The PDK used here is IHP SG13G2 with a modified .lib file: the timing, capacitance and power values were changed, while the .lef, .gds and wire RC files are unchanged. All results below are for the modified .lib, and differ from what the original PDK gives.

--- src/rtl/bbc_load_pkg.sv ---
// Shared constants and the buffered-write entry type for the ROM download path.
// Latency: n/a (types and constants only).
// Backpressure: n/a.
// Contents: default SDRAM byte-address width, relocation bases and the
// {addr, data} entry carried through the loader byte buffer.
package bbc_load_pkg;

   localparam int LOAD_ADDR_W = 25;

   // Image 0 is the Model B / MOS ROM set; every other image is Master ROM.
   localparam logic [LOAD_ADDR_W-1:0] LOAD_BASE_IDX0  = 25'h80000;
   localparam logic [LOAD_ADDR_W-1:0] LOAD_BASE_OTHER = 25'h68000;

   typedef struct packed {
      logic [LOAD_ADDR_W-1:0] addr;
      logic [7:0]             data;
   } load_entry_t;

endpackage

--- src/rtl/sync_fifo.sv ---
// Generic single-clock FIFO with combinational head output.
// Latency: a pushed entry is visible at pop_dat one cycle after the push.
// Backpressure: push is refused when full unless a pop happens in the same cycle.
// Ports: clk/rst_n, push_vld/push_dat (write side), pop_rdy/pop_dat (read side),
// full/empty status. DEPTH must be a power of two, at least 2.
module sync_fifo #(
   parameter int DEPTH = 8,
   parameter int WIDTH = 8
) (
   input  logic             clk,
   input  logic             rst_n,
   input  logic             push_vld,
   input  logic [WIDTH-1:0] push_dat,
   input  logic             pop_rdy,
   output logic [WIDTH-1:0] pop_dat,
   output logic             full,
   output logic             empty
);

   localparam int              PTR_W    = $clog2(DEPTH);
   localparam logic [PTR_W:0]  FULL_CNT = (PTR_W+1)'(DEPTH);

   logic [WIDTH-1:0] mem [DEPTH];
   logic [PTR_W-1:0] wr_ptr;
   logic [PTR_W-1:0] rd_ptr;
   logic [PTR_W:0]   count;
   logic             do_push;
   logic             do_pop;

   assign empty   = (count == '0);
   assign full    = (count == FULL_CNT);
   assign do_pop  = pop_rdy & ~empty;
   // A pop in the same cycle frees the slot, so a full FIFO still accepts.
   assign do_push = push_vld & (~full | do_pop);
   assign pop_dat = mem[rd_ptr];

   always_ff @(posedge clk or negedge rst_n) begin
      if (!rst_n) begin
         wr_ptr <= '0;
         rd_ptr <= '0;
         count  <= '0;
      end else begin
         if (do_push) wr_ptr <= wr_ptr + 1'b1;
         if (do_pop)  rd_ptr <= rd_ptr + 1'b1;
         case ({do_push, do_pop})
            2'b10:   count <= count + 1'b1;
            2'b01:   count <= count - 1'b1;
            default: count <= count;
         endcase
      end
   end

   // Storage is not reset: the pointers alone define which entries are valid.
   always_ff @(posedge clk) begin
      if (do_push) mem[wr_ptr] <= push_dat;
   end

endmodule

--- src/rtl/rom_load_buffer.sv ---
// Buffers data_io download bytes, relocates them by image index and issues one SDRAM write per mem_sync slot.
// Latency: a byte pushed into an empty buffer is driven on loader_* at the first mem_sync after the push cycle.
// Backpressure: none upstream; a byte arriving while the buffer is full with no pop is dropped and flagged in overflow.
// Ports: clk_sys/rst_n; mem_sync slot pulse; ioctl_* download stream in;
// loader_we/addr/data SDRAM write request out; loader_active core-reset hold;
// load_count committed-byte counter; overflow sticky drop flag.
module rom_load_buffer
   import bbc_load_pkg::*;
#(
   parameter int                FIFO_DEPTH = 8,
   parameter int                ADDR_W     = LOAD_ADDR_W,
   parameter logic [ADDR_W-1:0] BASE_IDX0  = LOAD_BASE_IDX0,
   parameter logic [ADDR_W-1:0] BASE_OTHER = LOAD_BASE_OTHER
) (
   input  logic              clk_sys,
   input  logic              rst_n,
   input  logic              mem_sync,
   input  logic              ioctl_download,
   input  logic [7:0]        ioctl_index,
   input  logic              ioctl_wr,
   input  logic [ADDR_W-1:0] ioctl_addr,
   input  logic [7:0]        ioctl_dout,
   output logic              loader_active,
   output logic              loader_we,
   output logic [ADDR_W-1:0] loader_addr,
   output logic [7:0]        loader_data,
   output logic [ADDR_W-1:0] load_count,
   output logic              overflow
);

   load_entry_t       push_entry;
   load_entry_t       head_entry;
   logic [ADDR_W-1:0] reloc_base;
   logic              fifo_full;
   logic              fifo_empty;
   logic              pop;
   logic              drop;
   logic              download_q;
   logic              download_start;

   // Relocation adder; wraps modulo 2^ADDR_W by construction.
   assign reloc_base      = (ioctl_index == 8'd0) ? BASE_IDX0 : BASE_OTHER;
   assign push_entry.addr = ioctl_addr + reloc_base;
   assign push_entry.data = ioctl_dout;

   // Pops are only allowed on slot boundaries, so the SDRAM sees at most
   // one write per slot.
   assign pop  = mem_sync & ~fifo_empty;
   assign drop = ioctl_wr & fifo_full & ~pop;

   sync_fifo #(
      .DEPTH (FIFO_DEPTH),
      .WIDTH ($bits(load_entry_t))
   ) u_fifo (
      .clk      (clk_sys),
      .rst_n    (rst_n),
      .push_vld (ioctl_wr),
      .push_dat (push_entry),
      .pop_rdy  (pop),
      .pop_dat  (head_entry),
      .full     (fifo_full),
      .empty    (fifo_empty)
   );

   assign download_start = ioctl_download & ~download_q;

   always_ff @(posedge clk_sys or negedge rst_n) begin
      if (!rst_n) begin
         download_q <= 1'b0;
      end else begin
         download_q <= ioctl_download;
      end
   end

   // Slot-issue register: loader_we is only re-evaluated on mem_sync so the
   // request is held stable for the whole slot; addr/data keep their last
   // value through idle slots.
   always_ff @(posedge clk_sys or negedge rst_n) begin
      if (!rst_n) begin
         loader_we   <= 1'b0;
         loader_addr <= '0;
         loader_data <= '0;
      end else if (mem_sync) begin
         loader_we <= ~fifo_empty;
         if (!fifo_empty) begin
            loader_addr <= head_entry.addr;
            loader_data <= head_entry.data;
         end
      end
   end

   // A new download restarts the statistics but leaves queued bytes alone.
   always_ff @(posedge clk_sys or negedge rst_n) begin
      if (!rst_n) begin
         load_count <= '0;
         overflow   <= 1'b0;
      end else if (download_start) begin
         load_count <= '0;
         overflow   <= 1'b0;
      end else begin
         if (pop)  load_count <= load_count + 1'b1;
         if (drop) overflow   <= 1'b1;
      end
   end

   // loader_we keeps this high through the slot carrying the final write.
   assign loader_active = ioctl_download | ~fifo_empty | loader_we;

endmodule

--- config.mk ---
export PLATFORM = ihp-sg13g2
export DESIGN_NAME = rom_load_buffer
export DESIGN_NICKNAME = d
export VERILOG_FILES = /design/src/rtl/bbc_load_pkg.sv /design/src/rtl/sync_fifo.sv /design/src/rtl/rom_load_buffer.sv
export SDC_FILE = /design/constraint.sdc
export NUM_CORES = 1
export LEC_CHECK = 0
export ABC_CLOCK_PERIOD_IN_PS = 2720
export BUFFER_PORTS_ARGS = -buffer_cell sg13g2_buf_2
export CORE_MARGIN = 22
export CORE_UTILIZATION = 37
export CTS_CLUSTER_DIAMETER = 50
export DETAILED_ROUTE_END_ITERATION = 10
export LIB_FILES = /design/modified/sg13g2_stdcell_typ_1p20V_25C.lib
export SETUP_SLACK_MARGIN = 0.05
export SYNTH_ARGS = -nofsm -noshare
export SYNTH_HDL_FRONTEND = slang
export SYNTH_HIERARCHICAL = 1
export SYNTH_SLANG_ARGS = --single-unit
--- constraint.sdc ---
create_clock -name clk_sys -period 2.72 [get_ports clk_sys]
set_input_delay 0.272 -clock clk_sys [delete_from_list [all_inputs] [get_ports clk_sys]]
set_output_delay 0.272 -clock clk_sys [all_outputs]
set_load 0.05 [all_outputs]
--- ihp-sg13g2_excerpts/config.mk ---
# Some lines of ihp-sg13g2/config.mk
# A value set with ?= is a default, which the design's own settings replace.
export DONT_USE_CELLS += \
sg13g2_lgcp_1 \
sg13g2_sighold \
sg13g2_slgcp_1 \
sg13g2_dfrbp_2
export CORE_MARGIN ?= 17.5
export PLACE_DENSITY ?= 0.65
export MIN_ROUTING_LAYER    ?= Metal2
export MAX_ROUTING_LAYER    ?= Metal5
--- ihp-sg13g2_excerpts/tech.lef ---
# Some lines of ihp-sg13g2/lef/sg13g2_tech.lef
LAYER Metal2
  TYPE ROUTING ;
  DIRECTION VERTICAL ;
  PITCH 0.48 ;
  WIDTH 0.20 ;
END Metal2
LAYER Metal3
  TYPE ROUTING ;
  DIRECTION HORIZONTAL ;
  PITCH 0.42 ;
  WIDTH 0.20 ;
END Metal3
LAYER Metal4
  TYPE ROUTING ;
  DIRECTION VERTICAL ;
  PITCH 0.48 ;
  WIDTH 0.20 ;
END Metal4
LAYER Metal5
  TYPE ROUTING ;
  DIRECTION HORIZONTAL ;
  PITCH 0.42 ;
  WIDTH 0.20 ;
END Metal5
# Some lines of ihp-sg13g2/lef/sg13g2_stdcell.lef
SITE CoreSite
  CLASS CORE ;
  SIZE 0.48 BY 3.78 ;
END CoreSite
--- ihp-sg13g2_excerpts/setRC.tcl ---
# Some lines of ihp-sg13g2/setRC.tcl
# Resistance in kohm and capacitance in pF, per um of wire. Final timing uses extracted values instead.
set_layer_rc -layer Metal2 -resistance 2.53519E-03 -capacitance 1.69121E-04
set_layer_rc -layer Metal3 -resistance 1.54329E-03 -capacitance 1.82832E-04
set_layer_rc -layer Metal4 -resistance 6.31424E-04 -capacitance 1.66454E-04
set_layer_rc -layer Metal5 -resistance 6.84051E-04 -capacitance 8.57431E-05
set_wire_rc -signal -resistance 2.07259E-03 -capacitance 1.73072E-04
set_wire_rc -clock -resistance 2.48603E-03 -capacitance 1.44812E-04
--- ihp-sg13g2_excerpts/modified/cells.lib ---
/* modified .lib (not the original values) */
/* Excerpt of the modified library that the flow read. Cells: for some kinds of gate, the type with
   the most total area after synthesis of the first run. Some cells of the worst setup path after
   layout of the first run are included. Some of that path's arcs have their delay table, with only
   the index points near the path's slews and loads. Of an arc's conditions, only those that set its
   delay on the path are kept. The other tables are samples, cut to their first index points. Other
   cells, attributes and tables are omitted. */
/* /design/modified/sg13g2_stdcell_typ_1p20V_25C.lib (modified) */
library (sg13g2_stdcell_typ_1p20V_25C) {
  delay_model : table_lookup;
  capacitive_load_unit (1,pf);
  leakage_power_unit : "1pW";
  time_unit : "1ns";
  voltage_unit : "1V";
  nom_voltage : 1.2;
  power_lut_template (POWER_7x7ds1) {
    variable_1 : input_transition_time;
    variable_2 : total_output_net_capacitance;
  }
  lu_table_template (TIMING_DELAY_7x7ds1) {
    variable_1 : input_net_transition;
    variable_2 : total_output_net_capacitance;
  }
  power_lut_template (passive_POWER_7x1ds1) {
    variable_1 : input_transition_time;
  }
  cell (sg13g2_a21oi_1) {
    area : 9.072;
    cell_leakage_power : 76.6996;
    pin (Y) {
      direction : "output";
      function : "!((A1*A2)+B1)";
      max_capacitance : 0.3;
      timing () {
        related_pin : "A1";
        timing_sense : negative_unate;
        timing_type : combinational;
        cell_rise (TIMING_DELAY_7x7ds1) {
          index_1 ("0.0186, 0.0966, 0.174");
          index_2 ("0.001, 0.0234, 0.039");
          values ( \
            "0.0656743, 0.250184, 0.37623", \
            "0.101707, 0.295627, 0.422267", \
            "0.121431, 0.333833, 0.462084" \
          );
        }
      }
    }
    pin (A1) {
      direction : "input";
      capacitance : 0.00316462;
      rise_capacitance : 0.00313522;
      fall_capacitance : 0.00319402;
    }
    pin (A2) {
      direction : "input";
      capacitance : 0.00320196;
      rise_capacitance : 0.00325061;
      fall_capacitance : 0.00315332;
    }
    pin (B1) {
      direction : "input";
      capacitance : 0.0030222;
      rise_capacitance : 0.00309624;
      fall_capacitance : 0.00294818;
    }
  }
  cell (sg13g2_and4_1) {
    area : 14.5152;
    cell_leakage_power : 180.772;
    pin (X) {
      direction : "output";
      function : "(A*B*C*D)";
      max_capacitance : 0.3;
      timing () {
        related_pin : "A";
        timing_sense : positive_unate;
        timing_type : combinational;
        cell_rise (TIMING_DELAY_7x7ds1) {
          index_1 ("0.0186, 0.0966, 0.174");
          index_2 ("0.001, 0.0234");
          values ( \
            "0.171812, 0.296941", \
            "0.217229, 0.343394", \
            "0.254322, 0.381871" \
          );
        }
      }
    }
    pin (A) {
      direction : "input";
      capacitance : 0.00260675;
      rise_capacitance : 0.00259204;
      fall_capacitance : 0.00262145;
    }
    pin (B) {
      direction : "input";
      capacitance : 0.00274537;
      rise_capacitance : 0.00278329;
      fall_capacitance : 0.00270744;
    }
    pin (C) {
      direction : "input";
      capacitance : 0.00274031;
      rise_capacitance : 0.00278847;
      fall_capacitance : 0.00269215;
    }
    pin (D) {
      direction : "input";
      capacitance : 0.00274907;
      rise_capacitance : 0.00280761;
      fall_capacitance : 0.00269051;
    }
  }
  cell (sg13g2_buf_16) {
    area : 45.36;
    cell_leakage_power : 1233;
    pin (X) {
      direction : "output";
      function : "A";
      max_capacitance : 4.8;
      internal_power () {
        related_pin : "A";
        rise_power (POWER_7x7ds1) {
          index_1 ("0.0186, 0.0966");
          index_2 ("0.001, 0.3744, 0.624");
          values ( \
            "0.0754449, 0.0839577, 0.0845251", \
            "0.0742586, 0.0801672, 0.0821281" \
          );
        }
      }
    }
    pin (A) {
      direction : "input";
      capacitance : 0.0185844;
      rise_capacitance : 0.018896;
      fall_capacitance : 0.0182728;
    }
  }
  cell (sg13g2_buf_4) {
    area : 14.5152;
    pin (X) {
      direction : "output";
      function : "A";
      max_capacitance : 1.2;
      timing () {
        related_pin : "A";
        timing_sense : positive_unate;
        timing_type : combinational;
        cell_rise (TIMING_DELAY_7x7ds1) {
          index_1 ("0.0186, 0.0966");
          index_2 ("0.001, 0.0936");
          values ( \
            "0.0694454, 0.143543", \
            "0.110311, 0.185567" \
          );
        }
      }
    }
    pin (A) {
      direction : "input";
      capacitance : 0.00403534;
      rise_capacitance : 0.00420653;
      fall_capacitance : 0.00386417;
    }
  }
  cell (sg13g2_dfrbpq_1) {
    area : 48.9888;
    cell_leakage_power : 454.359;
    pin (Q) {
      direction : "output";
      function : "IQ";
      max_capacitance : 0.3;
      timing () {
        related_pin : "CLK";
        timing_sense : non_unate;
        timing_type : rising_edge;
        cell_rise (TIMING_DELAY_7x7ds1) {
          index_1 ("0.0186, 0.0966");
          index_2 ("0.0234, 0.039, 0.0648");
          values ( \
            "0.323472, 0.386713, 0.491643", \
            "0.379165, 0.442576, 0.546983" \
          );
        }
      }
    }
    pin (CLK) {
      direction : "input";
      capacitance : 0.00324053;
      rise_capacitance : 0.00347414;
      fall_capacitance : 0.00296797;
      internal_power () {
        rise_power (passive_POWER_7x1ds1) {
          index_1 ("0.0186, 0.0966, 0.174");
          values ( \
            "0.0163493, 0.0157775, 0.0158166" \
          );
        }
      }
    }
    pin (D) {
      direction : "input";
      capacitance : 0.00166096;
      rise_capacitance : 0.00164915;
      fall_capacitance : 0.00167277;
    }
    pin (RESET_B) {
      direction : "input";
      capacitance : 0.00595139;
      rise_capacitance : 0.00596301;
      fall_capacitance : 0.0059417;
    }
    ff (IQ,IQN) {
      clear : "RESET_B'";
      clocked_on : "CLK";
      next_state : "D";
    }
  }
  cell (sg13g2_inv_1) {
    area : 5.4432;
    cell_leakage_power : 81.9042;
    pin (Y) {
      direction : "output";
      function : "!(A)";
      max_capacitance : 0.3;
    }
    pin (A) {
      direction : "input";
      capacitance : 0.00301082;
      rise_capacitance : 0.00306516;
      fall_capacitance : 0.0029565;
    }
  }
  cell (sg13g2_inv_4) {
    area : 10.8864;
    pin (Y) {
      direction : "output";
      function : "!(A)";
      max_capacitance : 1.2;
      timing () {
        related_pin : "A";
        timing_sense : negative_unate;
        timing_type : combinational;
        cell_fall (TIMING_DELAY_7x7ds1) {
          index_1 ("0.0186, 0.0966, 0.174");
          index_2 ("0.001, 0.0936");
          values ( \
            "0.0235837, 0.104566", \
            "0.0463714, 0.170632", \
            "0.0579042, 0.219859" \
          );
        }
      }
    }
    pin (A) {
      direction : "input";
      capacitance : 0.0117822;
      rise_capacitance : 0.0119934;
      fall_capacitance : 0.0115708;
    }
  }
  cell (sg13g2_mux2_1) {
    area : 18.144;
    cell_leakage_power : 263.583;
    pin (X) {
      direction : "output";
      function : "(!S*A0)+(S*A1)";
      max_capacitance : 0.3;
      timing () {
        related_pin : "S";
        timing_sense : negative_unate;
        timing_type : combinational;
        when : "(A0 * !A1)";
        cell_rise (TIMING_DELAY_7x7ds1) {
          index_1 ("0.0186, 0.0966");
          index_2 ("0.001, 0.0234");
          values ( \
            "0.1953, 0.312319", \
            "0.251578, 0.368773" \
          );
        }
      }
      internal_power () {
        related_pin : "S";
        rise_power (POWER_7x7ds1) {
          index_1 ("0.0186, 0.0966, 0.174");
          index_2 ("0.001, 0.0234");
          values ( \
            "0.00989368, 0.0103085", \
            "0.00979412, 0.0101879", \
            "0.00976011, 0.0100768" \
          );
        }
      }
    }
    pin (A0) {
      direction : "input";
      capacitance : 0.00233566;
      rise_capacitance : 0.00237133;
      fall_capacitance : 0.00229999;
    }
    pin (A1) {
      direction : "input";
      capacitance : 0.00242307;
      rise_capacitance : 0.0024586;
      fall_capacitance : 0.00238755;
    }
    pin (S) {
      direction : "input";
      capacitance : 0.00424226;
      rise_capacitance : 0.00428114;
      fall_capacitance : 0.00420339;
    }
  }
  cell (sg13g2_nand2b_1) {
    area : 9.072;
    pin (Y) {
      direction : "output";
      function : "!(!A_N*B)";
      max_capacitance : 0.3;
      timing () {
        related_pin : "A_N";
        timing_sense : positive_unate;
        timing_type : combinational;
        cell_fall (TIMING_DELAY_7x7ds1) {
          index_1 ("0.0186, 0.0966");
          index_2 ("0.0234, 0.039, 0.0648");
          values ( \
            "0.193597, 0.271773, 0.400819", \
            "0.233614, 0.311978, 0.441172" \
          );
        }
      }
    }
    pin (A_N) {
      direction : "input";
      capacitance : 0.0024664;
      rise_capacitance : 0.00249931;
      fall_capacitance : 0.00243349;
    }
    pin (B) {
      direction : "input";
      capacitance : 0.00332791;
      rise_capacitance : 0.00345808;
      fall_capacitance : 0.00319774;
    }
  }
  cell (sg13g2_nand4_1) {
    area : 10.8864;
    cell_leakage_power : 53.1116;
    pin (Y) {
      direction : "output";
      function : "!(A*B*C*D)";
      max_capacitance : 0.3;
    }
    pin (A) {
      direction : "input";
      capacitance : 0.00315813;
      rise_capacitance : 0.00319272;
      fall_capacitance : 0.00312354;
    }
    pin (B) {
      direction : "input";
      capacitance : 0.00331137;
      rise_capacitance : 0.00341768;
      fall_capacitance : 0.00320506;
    }
    pin (C) {
      direction : "input";
      capacitance : 0.00333198;
      rise_capacitance : 0.00345226;
      fall_capacitance : 0.00321169;
    }
    pin (D) {
      direction : "input";
      capacitance : 0.00329927;
      rise_capacitance : 0.0034334;
      fall_capacitance : 0.00316516;
    }
  }
  cell (sg13g2_nor2_1) {
    area : 7.2576;
    cell_leakage_power : 59.7049;
    pin (Y) {
      direction : "output";
      function : "!(A+B)";
      max_capacitance : 0.3;
    }
    pin (A) {
      direction : "input";
      capacitance : 0.00297987;
      rise_capacitance : 0.00295194;
      fall_capacitance : 0.0030078;
    }
    pin (B) {
      direction : "input";
      capacitance : 0.00286068;
      rise_capacitance : 0.00293291;
      fall_capacitance : 0.00278843;
    }
  }
  cell (sg13g2_nor4_1) {
    area : 10.8864;
    pin (Y) {
      direction : "output";
      function : "!(A+B+C+D)";
      max_capacitance : 0.3;
      timing () {
        related_pin : "A";
        timing_sense : negative_unate;
        timing_type : combinational;
        cell_fall (TIMING_DELAY_7x7ds1) {
          index_1 ("0.174, 0.3294, 0.6408");
          index_2 ("0.001, 0.0234");
          values ( \
            "0.0964333, 0.19174", \
            "0.130157, 0.257085", \
            "0.176151, 0.352951" \
          );
        }
      }
    }
    pin (A) {
      direction : "input";
      capacitance : 0.00292701;
      rise_capacitance : 0.00289335;
      fall_capacitance : 0.00296067;
    }
    pin (B) {
      direction : "input";
      capacitance : 0.00294294;
      rise_capacitance : 0.00293399;
      fall_capacitance : 0.00295188;
    }
    pin (C) {
      direction : "input";
      capacitance : 0.00291288;
      rise_capacitance : 0.00292645;
      fall_capacitance : 0.00289931;
    }
    pin (D) {
      direction : "input";
      capacitance : 0.00277594;
      rise_capacitance : 0.00286597;
      fall_capacitance : 0.00268592;
    }
  }
  cell (sg13g2_o21ai_1) {
    area : 9.072;
    cell_leakage_power : 136.771;
    pin (Y) {
      direction : "output";
      function : "!((A1+A2)*B1)";
      max_capacitance : 0.3;
      timing () {
        related_pin : "A1";
        timing_sense : negative_unate;
        timing_type : combinational;
        cell_rise (TIMING_DELAY_7x7ds1) {
          index_1 ("0.0186, 0.0966, 0.174");
          index_2 ("0.001, 0.0234");
          values ( \
            "0.0648363, 0.216918", \
            "0.0924879, 0.248351", \
            "0.110467, 0.275252" \
          );
        }
      }
    }
    pin (A1) {
      direction : "input";
      capacitance : 0.00364127;
      rise_capacitance : 0.00374131;
      fall_capacitance : 0.00354123;
    }
    pin (A2) {
      direction : "input";
      capacitance : 0.00360785;
      rise_capacitance : 0.00380974;
      fall_capacitance : 0.00340595;
    }
    pin (B1) {
      direction : "input";
      capacitance : 0.0034664;
      rise_capacitance : 0.00356359;
      fall_capacitance : 0.00336921;
    }
  }
  cell (sg13g2_or3_1) {
    area : 12.7008;
    cell_leakage_power : 99.9769;
    pin (X) {
      direction : "output";
      function : "(A+B+C)";
      max_capacitance : 0.3;
      timing () {
        related_pin : "A";
        timing_sense : positive_unate;
        timing_type : combinational;
        cell_rise (TIMING_DELAY_7x7ds1) {
          index_1 ("0.0186, 0.0966, 0.174");
          index_2 ("0.001, 0.0234");
          values ( \
            "0.0684298, 0.140129", \
            "0.111769, 0.183886", \
            "0.141233, 0.214508" \
          );
        }
      }
    }
    pin (A) {
      direction : "input";
      capacitance : 0.00280177;
      rise_capacitance : 0.00281319;
      fall_capacitance : 0.00279035;
    }
    pin (B) {
      direction : "input";
      capacitance : 0.00272984;
      rise_capacitance : 0.00276953;
      fall_capacitance : 0.00269015;
    }
    pin (C) {
      direction : "input";
      capacitance : 0.00259533;
      rise_capacitance : 0.00269934;
      fall_capacitance : 0.00249132;
    }
  }
  cell (sg13g2_tiehi) {
    area : 7.2576;
    cell_leakage_power : 66.1954;
    pin (L_HI) {
      direction : "output";
      function : "1";
    }
  }
  cell (sg13g2_xnor2_1) {
    area : 14.5152;
    cell_leakage_power : 218.139;
    pin (Y) {
      direction : "output";
      function : "!(A^B)";
      max_capacitance : 0.3;
      timing () {
        related_pin : "A";
        timing_sense : non_unate;
        timing_type : combinational;
        cell_rise (TIMING_DELAY_7x7ds1) {
          index_1 ("0.0186, 0.0966, 0.174");
          index_2 ("0.001, 0.0234");
          values ( \
            "0.0571159, 0.195736", \
            "0.0860347, 0.229512", \
            "0.104, 0.258685" \
          );
        }
      }
    }
    pin (A) {
      direction : "input";
      capacitance : 0.00494718;
      rise_capacitance : 0.00497638;
      fall_capacitance : 0.00491797;
    }
    pin (B) {
      direction : "input";
      capacitance : 0.00447771;
      rise_capacitance : 0.00449646;
      fall_capacitance : 0.00445897;
    }
  }
}
The following results are with the modified .lib, not the original.
## After elaboration in Yosys (flattened, before gate mapping)

Memories as Yosys holds them, arrays and structs flattened. A register that Yosys moved wholly into a read port is not among the register bits.
Index checks and enable logic that the tools add are counted.

| storage, ports and cells | value |
|---|---|
| register bits | 38 |
| memories | 1 |
| input bits | 46 |
| RAM bits | 264 |
| output and inout port bits | 61 |

Memories:

| name | depth | width | read ports | clocked after memory_dff | wr ports | line | text |
|---|---|---|---|---|---|---|---|
| u_fifo.mem | 8 | 33 | 1 | 1 | 1 | sync_fifo.sv:23 | `logic [WIDTH-1:0] mem [DEPTH];` |

| operators by class | value |
|---|---|
| reduce and logical (&&, ||, !) cells | 7 |
| bitwise logic cells | 13 |
| add/subtract/negate cells | 6 |
| mux-type cells | 8 |
| equality and inequality tests | 3 |

Operators by type and width:

| kind | number |
|---|---|
| 25-bit 2-to-1 mux | 2 |
| 25-bit by 1-bit adder with 25-bit output, second input constant | 1 |
| 25-bit by 20-bit adder with 25-bit output | 1 |
| 20-bit 2-to-1 mux | 1 |
| 8-bit logical NOT | 1 |
| 4-bit one-hot mux with 2 select lines | 1 |
| 3-bit by 1-bit adder with 3-bit output, second input constant | 2 |
| 1-bit bitwise AND | 6 |
| 2-bit nonzero test | 3 |
| 4-bit by 1-bit adder with 4-bit output, second input constant | 1 |
| 4-bit equality test, second input constant | 1 |
| 4-bit logical NOT | 1 |
| 1-bit 2-to-1 mux | 4 |
| 1-bit inverter | 4 |
| 4-bit by 1-bit subtractor with 4-bit output, second input constant | 1 |
| 1-bit bitwise OR | 3 |
| 2-bit by 1-bit equality test with 1-bit output, second input constant | 1 |
| 2-bit equality test, second input constant | 1 |
| 2-bit AND reduction | 1 |
| 1-bit logical NOT | 1 |

## Longest topological paths before layout

Gate-level depths: netlist of the first run.

| logic depth | value |
|---|---|
| depth after elaboration | 8 |
| gate-level depth with buffers | 13 |

## By module

The synthesis of the first run kept the hierarchy.

By module, submodules not included:

| module | cells an instance | instances | area each (µm²) |
|---|---|---|---|
| sync_fifo | 795 | 1 | 23576.2 |
| rom_load_buffer | 253 | 1 | 5239.9 |

## Worst setup path after synthesis of the first run

No wires, ideal clock.

| path | value |
|---|---|
| path kind | register to register |
| start | register u_fifo.count[1] |
| end | memory u_fifo/mem[1][32] (netlist name) |
| stages on the path, launching flop included | 14 |
| path slack | 0.657 ns |
| library setup time | 0.190 ns |
| arrival time | 1.873 ns |
| required time | 2.530 ns |
| path through | dfrbpq_1 > buf_16 > nor4_1 > nand2b_1 > buf_4 > inv_8 > buf_8 > inv_4 > nand3_1 > buf_4 > nand4_1 > buf_8 > buf_16 > mux2_1 |

| between the ends | value |
|---|---|
| longest elaborated chain between the ends | 8 |

RTL lines:

| element | line | text |
|---|---|---|
| start: declaration | sync_fifo.sv:26 | `logic [PTR_W:0] count;` |
| start signal: assignment | sync_fifo.sv:46 | `2'b10: count <= count + 1'b1;` |
| start signal: assignment | sync_fifo.sv:47 | `2'b01: count <= count - 1'b1;` |
| start signal: assignment | sync_fifo.sv:48 | `default: count <= count;` |
| 4-bit logical NOT | sync_fifo.sv:30 | `assign empty = (count == '0);` |
| via fifo_empty | rom_load_buffer.sv:35 | `logic fifo_empty;` |
| 1-bit inverter (no line) | -- |  |
| 1-bit bitwise AND | rom_load_buffer.sv:48 | `assign pop = mem_sync & ~fifo_empty;` |
| via pop | rom_load_buffer.sv:36 | `logic pop;` |
| 1-bit bitwise AND | sync_fifo.sv:32 | `assign do_pop = pop_rdy & ~empty;` |
| 1-bit bitwise OR | sync_fifo.sv:34 | `assign do_push = push_vld & (~full \| do_pop);` |
| 1-bit bitwise AND | sync_fifo.sv:34 |  |
| 1-bit 2-to-1 mux | sync_fifo.sv:55 | `if (do_push) mem[wr_ptr] <= push_dat;` |
| 1-bit 2-to-1 mux (not written as such) | sync_fifo.sv:55 |  |
| end: declaration | sync_fifo.sv:23 |  |

The timed path passes the listed nets, and every way through them passes these cells.

## Worst setup path after layout of the first run

| path | value |
|---|---|
| start | register u_fifo.count[0] |
| end | memory u_fifo/mem[4][29] (netlist name) |

The elaborated chain is that of the path after synthesis.

## The excerpt's cells in the synthesized netlist of the first run

Instances and area:

| cell | number | area of all instances (µm²) |
|---|---|---|
| dfrbpq_1 | 335 | 16411.2 |
| mux2_1 | 343 | 6223.4 |
| buf_16 | 14 | 635.0 |
| xnor2_1 | 16 | 232.2 |
| nor2_1 | 28 | 203.2 |
| nand4_1 | 15 | 163.3 |
| a21oi_1 | 12 | 108.9 |
| o21ai_1 | 11 | 99.8 |
| buf_4 | 6 | 87.1 |
| nor4_1 | 8 | 87.1 |
| or3_1 | 5 | 63.5 |
| and4_1 | 4 | 58.1 |
| inv_1 | 10 | 54.4 |
| nand2b_1 | 4 | 36.3 |
| inv_4 | 1 | 10.9 |
| tiehi | 1 | 7.3 |
| other types (22) | 235 | 4334.5 |
| total | 1048 | 28816.2 |

## Slew, load and delay along the final worst setup path of the first run

Extracted parasitics: loads include the wires, and delays are computed at the effective capacitance, not at the whole load.

| launch | value |
|---|---|
| path kind | register to register |
| clock arrival at the launching flip-flop | 0.3112 ns |

Arc by arc:

| cell | pins | edges | wire delay to the input (ns) | input slew (ns) | fanout | output load (pF) | arc delay (ns) | arrival at the output (ns) |
|---|---|---|---|---|---|---|---|---|
| dfrbpq_1 | CLK -> Q | rise -> rise | 0.0000 | 0.0232 | 6 | 0.0298 | 0.3526 | 0.6638 |
| nor4_1 | A -> Y | rise -> fall | 0.0001 | 0.1846 | 2 | 0.0078 | 0.1285 | 0.7925 |
| nand2b_1 | A_N -> Y | fall -> fall | 0.0001 | 0.0840 | 2 | 0.0273 | 0.2466 | 1.0391 |
| inv_8 | A -> Y | fall -> rise | 0.0003 | 0.2003 | 3 | 0.0226 | 0.0770 | 1.1164 |
| inv_4 | A -> Y | rise -> fall | 0.0003 | 0.0659 | 5 | 0.0214 | 0.0609 | 1.1776 |
| nand3_1 | B -> Y | fall -> rise | 0.0003 | 0.0425 | 1 | 0.0050 | 0.0611 | 1.2390 |
| buf_4 | A -> X | rise -> rise | 0.0000 | 0.0724 | 7 | 0.0315 | 0.1219 | 1.3609 |
| buf_1 | A -> X | rise -> rise | 0.0009 | 0.0472 | 4 | 0.0189 | 0.1119 | 1.4738 |
| nand3_1 | A -> Y | rise -> fall | 0.0004 | 0.0828 | 6 | 0.0438 | 0.4056 | 1.8797 |
| buf_2 | A -> X | fall -> fall | 0.0003 | 0.4557 | 7 | 0.0704 | 0.2669 | 2.1469 |
| buf_1 | A -> X | fall -> fall | 0.0014 | 0.1195 | 3 | 0.0186 | 0.1333 | 2.2816 |
| mux2_1 | S -> X | fall -> rise | 0.0001 | 0.0658 | 1 | 0.0051 | 0.2509 | 2.5326 |

| at the end point | value |
|---|---|
| arrival time | 2.5327 ns |
| required time | 2.8387 ns |
| path slack | 0.3060 ns |

The following results are with the modified .lib, not the original.
==> results of run 1 <==
-- kinds of logic after synthesis --
| family | count (synthesis) |
|---|---|
| buf+inv | 119 |
| simple gates | 132 |
| xor+xnor | 24 |
| other cells | 1 |
| mux | 409 |
| compound gates | 28 |
| flops | 335 |
-- state kept, by name (all words and copies together), names as in the netlist --
signal,count
u_fifo/rd_ptr,3
loader_data,8
u_fifo/count,4
download_q,1
loader_addr,25
load_count,25
u_fifo/mem,264
loader_we,1
overflow,1
u_fifo/wr_ptr,3
-- placed cells by master, fill, tap and decap left out, types with 2 or more instances in the layout --
master,count
sg13g2_buf_16,85
sg13g2_or2_1,2
sg13g2_buf_1,82
sg13g2_dfrbpq_1,335
sg13g2_nand4_1,15
sg13g2_nor4_1,8
sg13g2_nand3_1,14
sg13g2_a21oi_1,12
sg13g2_nor2b_2,2
sg13g2_mux4_1,66
sg13g2_buf_4,6
sg13g2_inv_2,9
sg13g2_nand3b_1,3
sg13g2_nor2_1,28
sg13g2_or3_2,2
sg13g2_inv_1,19
sg13g2_inv_4,7
sg13g2_nor2b_1,13
sg13g2_nor3_1,9
sg13g2_xnor2_1,16
sg13g2_and4_1,4
sg13g2_xor2_1,8
sg13g2_and2_1,5
sg13g2_tiehi,264
sg13g2_nand2b_1,4
sg13g2_buf_2,127
sg13g2_nand2_1,14
sg13g2_o21ai_1,11
sg13g2_a22oi_1,3
sg13g2_mux2_1,343
sg13g2_or3_1,5
sg13g2_buf_8,10
-- worst paths after layout --
kind / slack [ps] / to / start / depth (start not counted)
setup / recovery: 310 / u_fifo/mem[4][29] / u_fifo/count[0] / 11
hold / removal: 90 / download_q / ioctl_download / 1
setup reg to reg: 310 / u_fifo/mem[4][29] / u_fifo/count[0] / 11
hold reg to reg: 460 / overflow / overflow / 2
max in group asynchronous: 1720 / load_count[20] / rst_n / 4
min in group asynchronous: 250 / loader_addr[22] / rst_n / 1
-- metrics by stage --
stage                     std cells  cell area (sq um)  util, %  setup WS, ps  hold slack [ps]
after global routing           1538              35100     45.6           104             45.0
final                          1538              35100     45.6           306             90.4
after floorplan                1311              30700        -           657              319
after detailed placement       1419              30900     40.2           142              403
after CTS                      1534              35100     45.6          84.6             41.6
after global placement         1419              30900     40.2           176              405
-- worst max-delay path, cell delays in order, from the launching register on --
cell             delay (ps)
sg13g2_dfrbpq_1         350
sg13g2_nor4_1           130
sg13g2_nand2b_1         250
sg13g2_inv_8             80
sg13g2_inv_4             60
sg13g2_nand3_1           60
sg13g2_buf_4            120
sg13g2_buf_1            110
sg13g2_nand3_1          410
sg13g2_buf_2            270
sg13g2_buf_1            130
sg13g2_mux2_1           250
-- power by group through the flow --
stage	logic [mW]	registers, mW	clock network (mW)
detailed placement	5.71	15.5	0
global route	6.08	15.5	7.19
global placement	5.66	15.4	0
floorplan	4.56	15.5	0
finish	5.68	15.3	6.92
CTS	5.76	15.4	6.98
-- per-layer routing --
metal   up-vias  global-route usage (%)  share of wire, %  wire, um
Metal1     4825                       -                 -         -
Metal2     4101                    14.7                53     26000
Metal3       48                    10.6                46     22600
Metal4        0                  0.0579              0.62       305
Metal5        -                       0                 0         0
-- layout make-up --
cell class | count | share of cell area [%]
clock buffer | 91 | 11.4
clock inverter | 24 | 0.511
inverter | 12 | 0.238
multi-input combinational | 593 | 30.2
sequential | 335 | 46.7
tie | 264 | 5.45
timing repair buffer | 219 | 5.49
-- repair_timing --
action / CTS / global route
gates resized for setup: 0 / 0
setup endpoints to repair: 0 / 153
setup buffers: 0 / 4
==> metrics.md, run 1 <==
| Metric | Value |
|---|---|
| Area of the multi-input gates | `10600 sq um` |
| Top fanout value on the critical path | `7` |
| Clk root buf | `sg13g2_buf_16` |
| Violated checks | `max-fanout violations` |
| Initial antenna violation count | `0` |
| Most common cell in the netlist | `sg13g2_mux2_1` |
| Detailed placement HPWL | `36.3 mm` |
| Number of global-route vias before repair | `slightly above 10000` |
| Vias | `between 8000 and 9000` |
| Post-synthesis cell type count | `38` |
| Final-layout fill cell count | `about 4200` |
| Number of I/O pins | `107` |
| Synthesis-to-finish area growth | `21.9%` |
| Num rows | `73` |
| Die footprint | `approximately 100000 sq um` |
| Wire length of the first global-routing pass | `about 75 mm` |
| Clock period minus worst slack | `about 2400 ps` |
| DR pass1 iterations | `4` |
| Outcome | `finished, violations left` |
| Compound-Gate Fraction of Synth Area | `0.931%` |
| Setup skew after layout | `around 8.6 ps` |
| Warnings, synthesis | `4` |
| Clock slew at the register clock pins of the worst setup and hold paths | `around 20 ps` |
| Worst min-delay path class | `in2reg` |
| Clock latency reported for the late side of the worst-skew pair | `roughly 310 ps` |
| Die Height | `around 320 um` |
| # Taps | `0` |
| Maximum number of pins on one net before global-route repair | `17` |
| Count of inserted antenna diode cells | `0` |
| Multiplexer share of the synthesized area | `about 30%` |
| Post-synthesis cell type with the largest combined area | `sg13g2_dfrbpq_1` |
| Sequential fraction of design power | `54.9%` |
| Most instantiated cells after synthesis | `sg13g2_mux2_1, sg13g2_dfrbpq_1, sg13g2_mux4_1` |
| Number of max-cap violations | `0` |
| Clock sink total | `between 300 and 400` |
| H-tree levels | `4` |
| Final-report max-slew violation count | `0` |
| Peak supply drop | `slightly below 9 mV` |
| Final Total Pwr | `27.9 mW` |
| Wire length after detailed routing | `between 40 and 50 mm` |
| Switching power share of the total | `17.5%` |
| Detail-routed via count per cell | `5.83` |
| Setup tns final | `0 ps` |
| Deepest clock path buffer count | `3` |
| Leakage power figure | `about 3200 nW` |
| Clock tree from TritonCTS | `built` |
| Synth Area per Inst | `between 20 and 30 sq um` |
| Remaining Overflow, GRT | `0` |
| Internal Power | `between 20 and 25 mW` |
| Violation count after the first detailed-routing iteration | `a little over 300` |
| Post-synth top area share | `57.0%` |
| Critical path class | `reg2reg` |
| Effective utilization at floorplan | `37.4%` |
| Relative slew margins | `about four fifths` |
| WL per Instance | `31.8 um` |
| Power per standard cell area | `around 800 nW/um^2` |
| Final-stage net count | `approximately 1500` |
| Sequential cell area | `16400 sq um` |
| Top cells by area, synth | `sg13g2_dfrbpq_1, sg13g2_mux2_1, sg13g2_mux4_1` |
| Parity-gate share of the synthesized area counting xor and xnor cells | `1.21%` |
| Proportion of synthesized chip area in sequential cells | `57.0%` |
| Clock share of power | `about a quarter` |
| Global routing usage summed across all routing layers | `6.22%` |
| Required arrival time at the worst endpoint | `roughly 2800 ps` |
| Total clock buffers created by CTS | `75` |
| RD Place Congestion | `0.483` |
| Count of input and output buffers | `~110` |
| Part of the total power dissipated in combinational logic | `between 20% and 30%` |
| Summed instance area of the synthesized netlist | `28800 sq um` |
| Hold buffer count at CTS | `0` |
| Arrival time of data at the critical path endpoint | `2530 ps` |
| Critical Path Source Type | `flip-flop` |
| Dominant combinational cell family by area after synthesis | `multiplexers` |
| Most frequently used flop master after synthesis | `sg13g2_dfrbpq_1` |
| Simple-gate portion of the synthesized area | `4.36%` |
| Setup repair after global routing missed its margin | `false` |
| Die boundary width | `between 300 and 400 um` |
| # setup viols final | `0` |
| Number of flip-flops and latches in the synthesized netlist | `between 300 and 400` |
| Post-route clock period utilization | `88.7%` |
| Hold Violations, Final | `0` |
| Fraction of final layout cells with drive strength greater than 1 | `between 10% and 20%` |
| Slew at the pin with the worst max-slew slack | `approximately 550 ps` |
| Fmax | `about 0.41 GHz` |
| Number of DRC violations after detailed routing | `0` |
| Sw Pwr | `a little under 5 mW` |
| Remaining antenna violation count | `0` |
| Placeable core area | `77000 sq um` |
| Endpoint kind of the worst setup timing path | `flip-flop` |
| Number of max-fanout violations in the final report | `1` |
| Gate count after technology mapping | `1048` |
(Power assumes the default switching activity.)
==> inputs of run 2 (changes only) <==
--- a/config.mk
+++ b/config.mk
@@ -12,6 +12,7 @@
 export CTS_CLUSTER_DIAMETER = 50
 export DETAILED_ROUTE_END_ITERATION = 10
 export LIB_FILES = /design/modified/sg13g2_stdcell_typ_1p20V_25C.lib
+export MAX_ROUTING_LAYER = Metal4
 export SETUP_SLACK_MARGIN = 0.05
 export SYNTH_ARGS = -nofsm -noshare
 export SYNTH_HDL_FRONTEND = slang
The following results are with the modified .lib, not the original.
==> run 2 against run 1 <==
- the run still ends with max-fanout violations unresolved
- cell count is the same
- total power is essentially flat
- worst hold slack improved by 0.59 ps
- count of clock-buffer cells in the layout unchanged
- critical path type unchanged
- largest cell class unchanged
==> metrics.md, run 2 (synthesis results as in run 1) <==
| Metric | Value |
|---|---|
| Die footprint | `104000 sq um (unchanged)` |
| Outcome | `finished, violations left` |
| Master of the slowest instance on the critical path | `sg13g2_nand3_1` |
| Final-report max-slew violation count | `0 (unchanged)` |
| Violated checks | `max-fanout violations` |
| Most frequent standard cell in the layout excluding fill and tap cells | `sg13g2_mux2_1` |
| Placed cell areas | `30900 sq um (unchanged)` |
| Detail-routed via count per cell | `5.86 (+0.35%)` |
| Num rows | `73 (unchanged)` |
| Remaining antenna violation count | `0 (unchanged)` |
| Peak supply drop | `8.82 mV (+0.28%)` |
| Final Total Pwr | `27.9 mW (about the same)` |
| H-tree levels | `4 (unchanged)` |
| Number of max-fanout violations in the final report | `1 (unchanged)` |
| Deepest clock path buffer count | `3 (unchanged)` |
| Final-stage net count | `1546 (unchanged)` |
| Crit path buffers/inverters | `6 (unchanged)` |
| Number of global-route vias before repair | `10159 (+0.68%)` |
| RD Place Congestion | `0.596 (+23%)` |
| WL per Instance | `31.8 um (-0.15%)` |
| Wire length of the first global-routing pass | `74.7 mm (+0.14%)` |
| Clock slew at the register clock pins of the worst setup and hold paths | `20 ps (about the same)` |
| Detail Route Metal4 WL | `275 um (-9.8%)` |
| Count of inserted antenna diode cells | `0 (unchanged)` |
| Remaining Overflow, GRT | `0 (unchanged)` |
| # setup viols final | `0 (unchanged)` |
| Global routing usage summed across all routing layers | `8.60% (+2.4 points)` |
| Fraction of final layout cells with drive strength greater than 1 | `16.4% (unchanged)` |
| Leading cell types in the layout, fill and taps excluded | `sg13g2_mux2_1, sg13g2_dfrbpq_1, sg13g2_tiehi` |
| Hold Violations, Final | `0 (unchanged)` |
| WL Metal3 | `22.6 mm (-0.15%)` |
| Finished layout cell area | `35100 sq um (unchanged)` |
| Largest registers | `u_fifo/mem x264, load_count x25, loader_addr x25` |
| Total clock buffers created by CTS | `75 (unchanged)` |
| Critical path class | `reg2reg` |
| Delay of the slowest critical-path stage | `370 ps (-40 ps)` |
| Clock sink total | `335 (unchanged)` |
| Critical Path Source Type | `flip-flop` |
| Slew at the pin with the worst max-slew slack | `550 ps (+0.512 ps)` |
| Clock tree from TritonCTS | `built` |
| Effective utilization at floorplan | `37.4% (unchanged)` |
| Placeable core area | `77000 sq um (unchanged)` |
| # Taps | `0 (unchanged)` |
| Number of DRC violations after detailed routing | `0 (unchanged)` |
| Power per standard cell area | `795 nW/um^2 (about the same)` |
| Family with the most delay on the worst path | `simple AND/OR/NAND/NOR gates` |
| Endpoint kind of the worst setup timing path | `flip-flop` |
| Top fanout value on the critical path | `7 (unchanged)` |
| Post-route clock period utilization | `88.0% (-0.72 points)` |
| Detailed placement HPWL | `36.3 mm (unchanged)` |
| Relative slew margins | `78.1% (about the same)` |
| Worst min-delay path class | `in2reg` |
| Arrival time of data at the critical path endpoint | `2520 ps (about the same)` |
| Die boundary width | `323 um (unchanged)` |
| Required arrival time at the worst endpoint | `2840 ps (about the same)` |
| Setup tns final | `0 ps (unchanged)` |
| Clk root buf | `sg13g2_buf_16` |
| Maximum number of pins on one net before global-route repair | `17 (unchanged)` |
| Setup skew after layout | `9.46 ps (+0.816 ps)` |
| DR pass1 iterations | `4 (unchanged)` |
| Setup repair after global routing missed its margin | `false` |
| Max reg flops | `264 (unchanged)` |
| # resized after CTS | `0 (unchanged)` |
| Clock period minus worst slack | `2390 ps (-19.7 ps)` |
| Synthesis-to-finish area growth | `21.9% (unchanged)` |
| Metal2 layer wirelength in the final routing | `26.0 mm (about the same)` |
| Vias | `9005 (+0.35%)` |
| Final core occ | `45.6% (unchanged)` |
| Wire length after detailed routing | `48.9 mm (-0.15%)` |
| Fmax | `0.418 GHz (+0.82%)` |
| Count of input and output buffers | `106 (unchanged)` |
| Number of buffers added for setup after CTS | `0 (unchanged)` |
| Register with the most flip-flops | `u_fifo/mem` |
| Cells along the critical path | `nor4_1, nand2b_1, inv_8, inv_4, nand3_1, buf_4, buf_1, nand3_1, buf_2, buf_2, mux2_1` |
| Hold buffer count at CTS | `0 (unchanged)` |
| Violation count after the first detailed-routing iteration | `330 (+8.6%)` |
| Number of I/O pins | `107 (unchanged)` |
| Die Height | `323 um (unchanged)` |
| Number of max-cap violations | `0 (unchanged)` |
| Initial antenna violation count | `0 (unchanged)` |
| Leakage power figure | `3220 nW (unchanged)` |
| Clock latency reported for the late side of the worst-skew pair | `310 ps (about the same)` |
## run 2: routing by layer
metal / part of all wire (%) / up-vias / GRT usage [%]
Metal1: - / 4828 / -
Metal2: 53 / 4121 / 14.7
Metal3: 46 / 56 / 10.6
Metal4: 0.56 / 0 / 0.0579
Metal5: 0 / - / -
## run 2: cell type report
cell class              instances  area [sq um]
fillers                      4221         41800
inverters                      12          83.5
tie cells                     264          1920
repair buffers                219          1930
clock buffers                  91          4000
flip-flops and latches        335         16400
clock inverters                24           180
multi-input cells             593         10600
## run 2: final timing paths
path,start,end,slack (ps),cells after the start
min reg2reg,overflow,overflow,450,2
max,u_fifo/count[0],u_fifo/mem[0][7],330,11
min,ioctl_download,download_q,90,1
min in group asynchronous,rst_n,loader_addr[22],250,1
max reg2reg,u_fifo/count[0],u_fifo/mem[0][7],330,11
max in group asynchronous,rst_n,load_count[20],1720,4
## run 2: power breakdown
part | internal [mW] | total (mW) | switching (mW)
logic | 3.60 | 5.67 | 2.07
registers | 14.6 | 15.3 | 0.781
clock network | 4.88 | 6.92 | 2.04
total | 23.0 | 27.9 | 4.89
## run 2: stage by stage
| step | hold WS (ps) | std cells | worst slack, ps |
|---|---|---|---|
| 2_1_floorplan | 319 | 1311 | 657 |
| 3_3_place_gp | 405 | 1419 | 176 |
| 3_5_place_dp | 403 | 1419 | 142 |
| 4_1_cts | 41.6 | 1534 | 84.6 |
| 5_1_grt | 45.0 | 1538 | 104 |
| 6_report | 91.0 | 1538 | 326 |
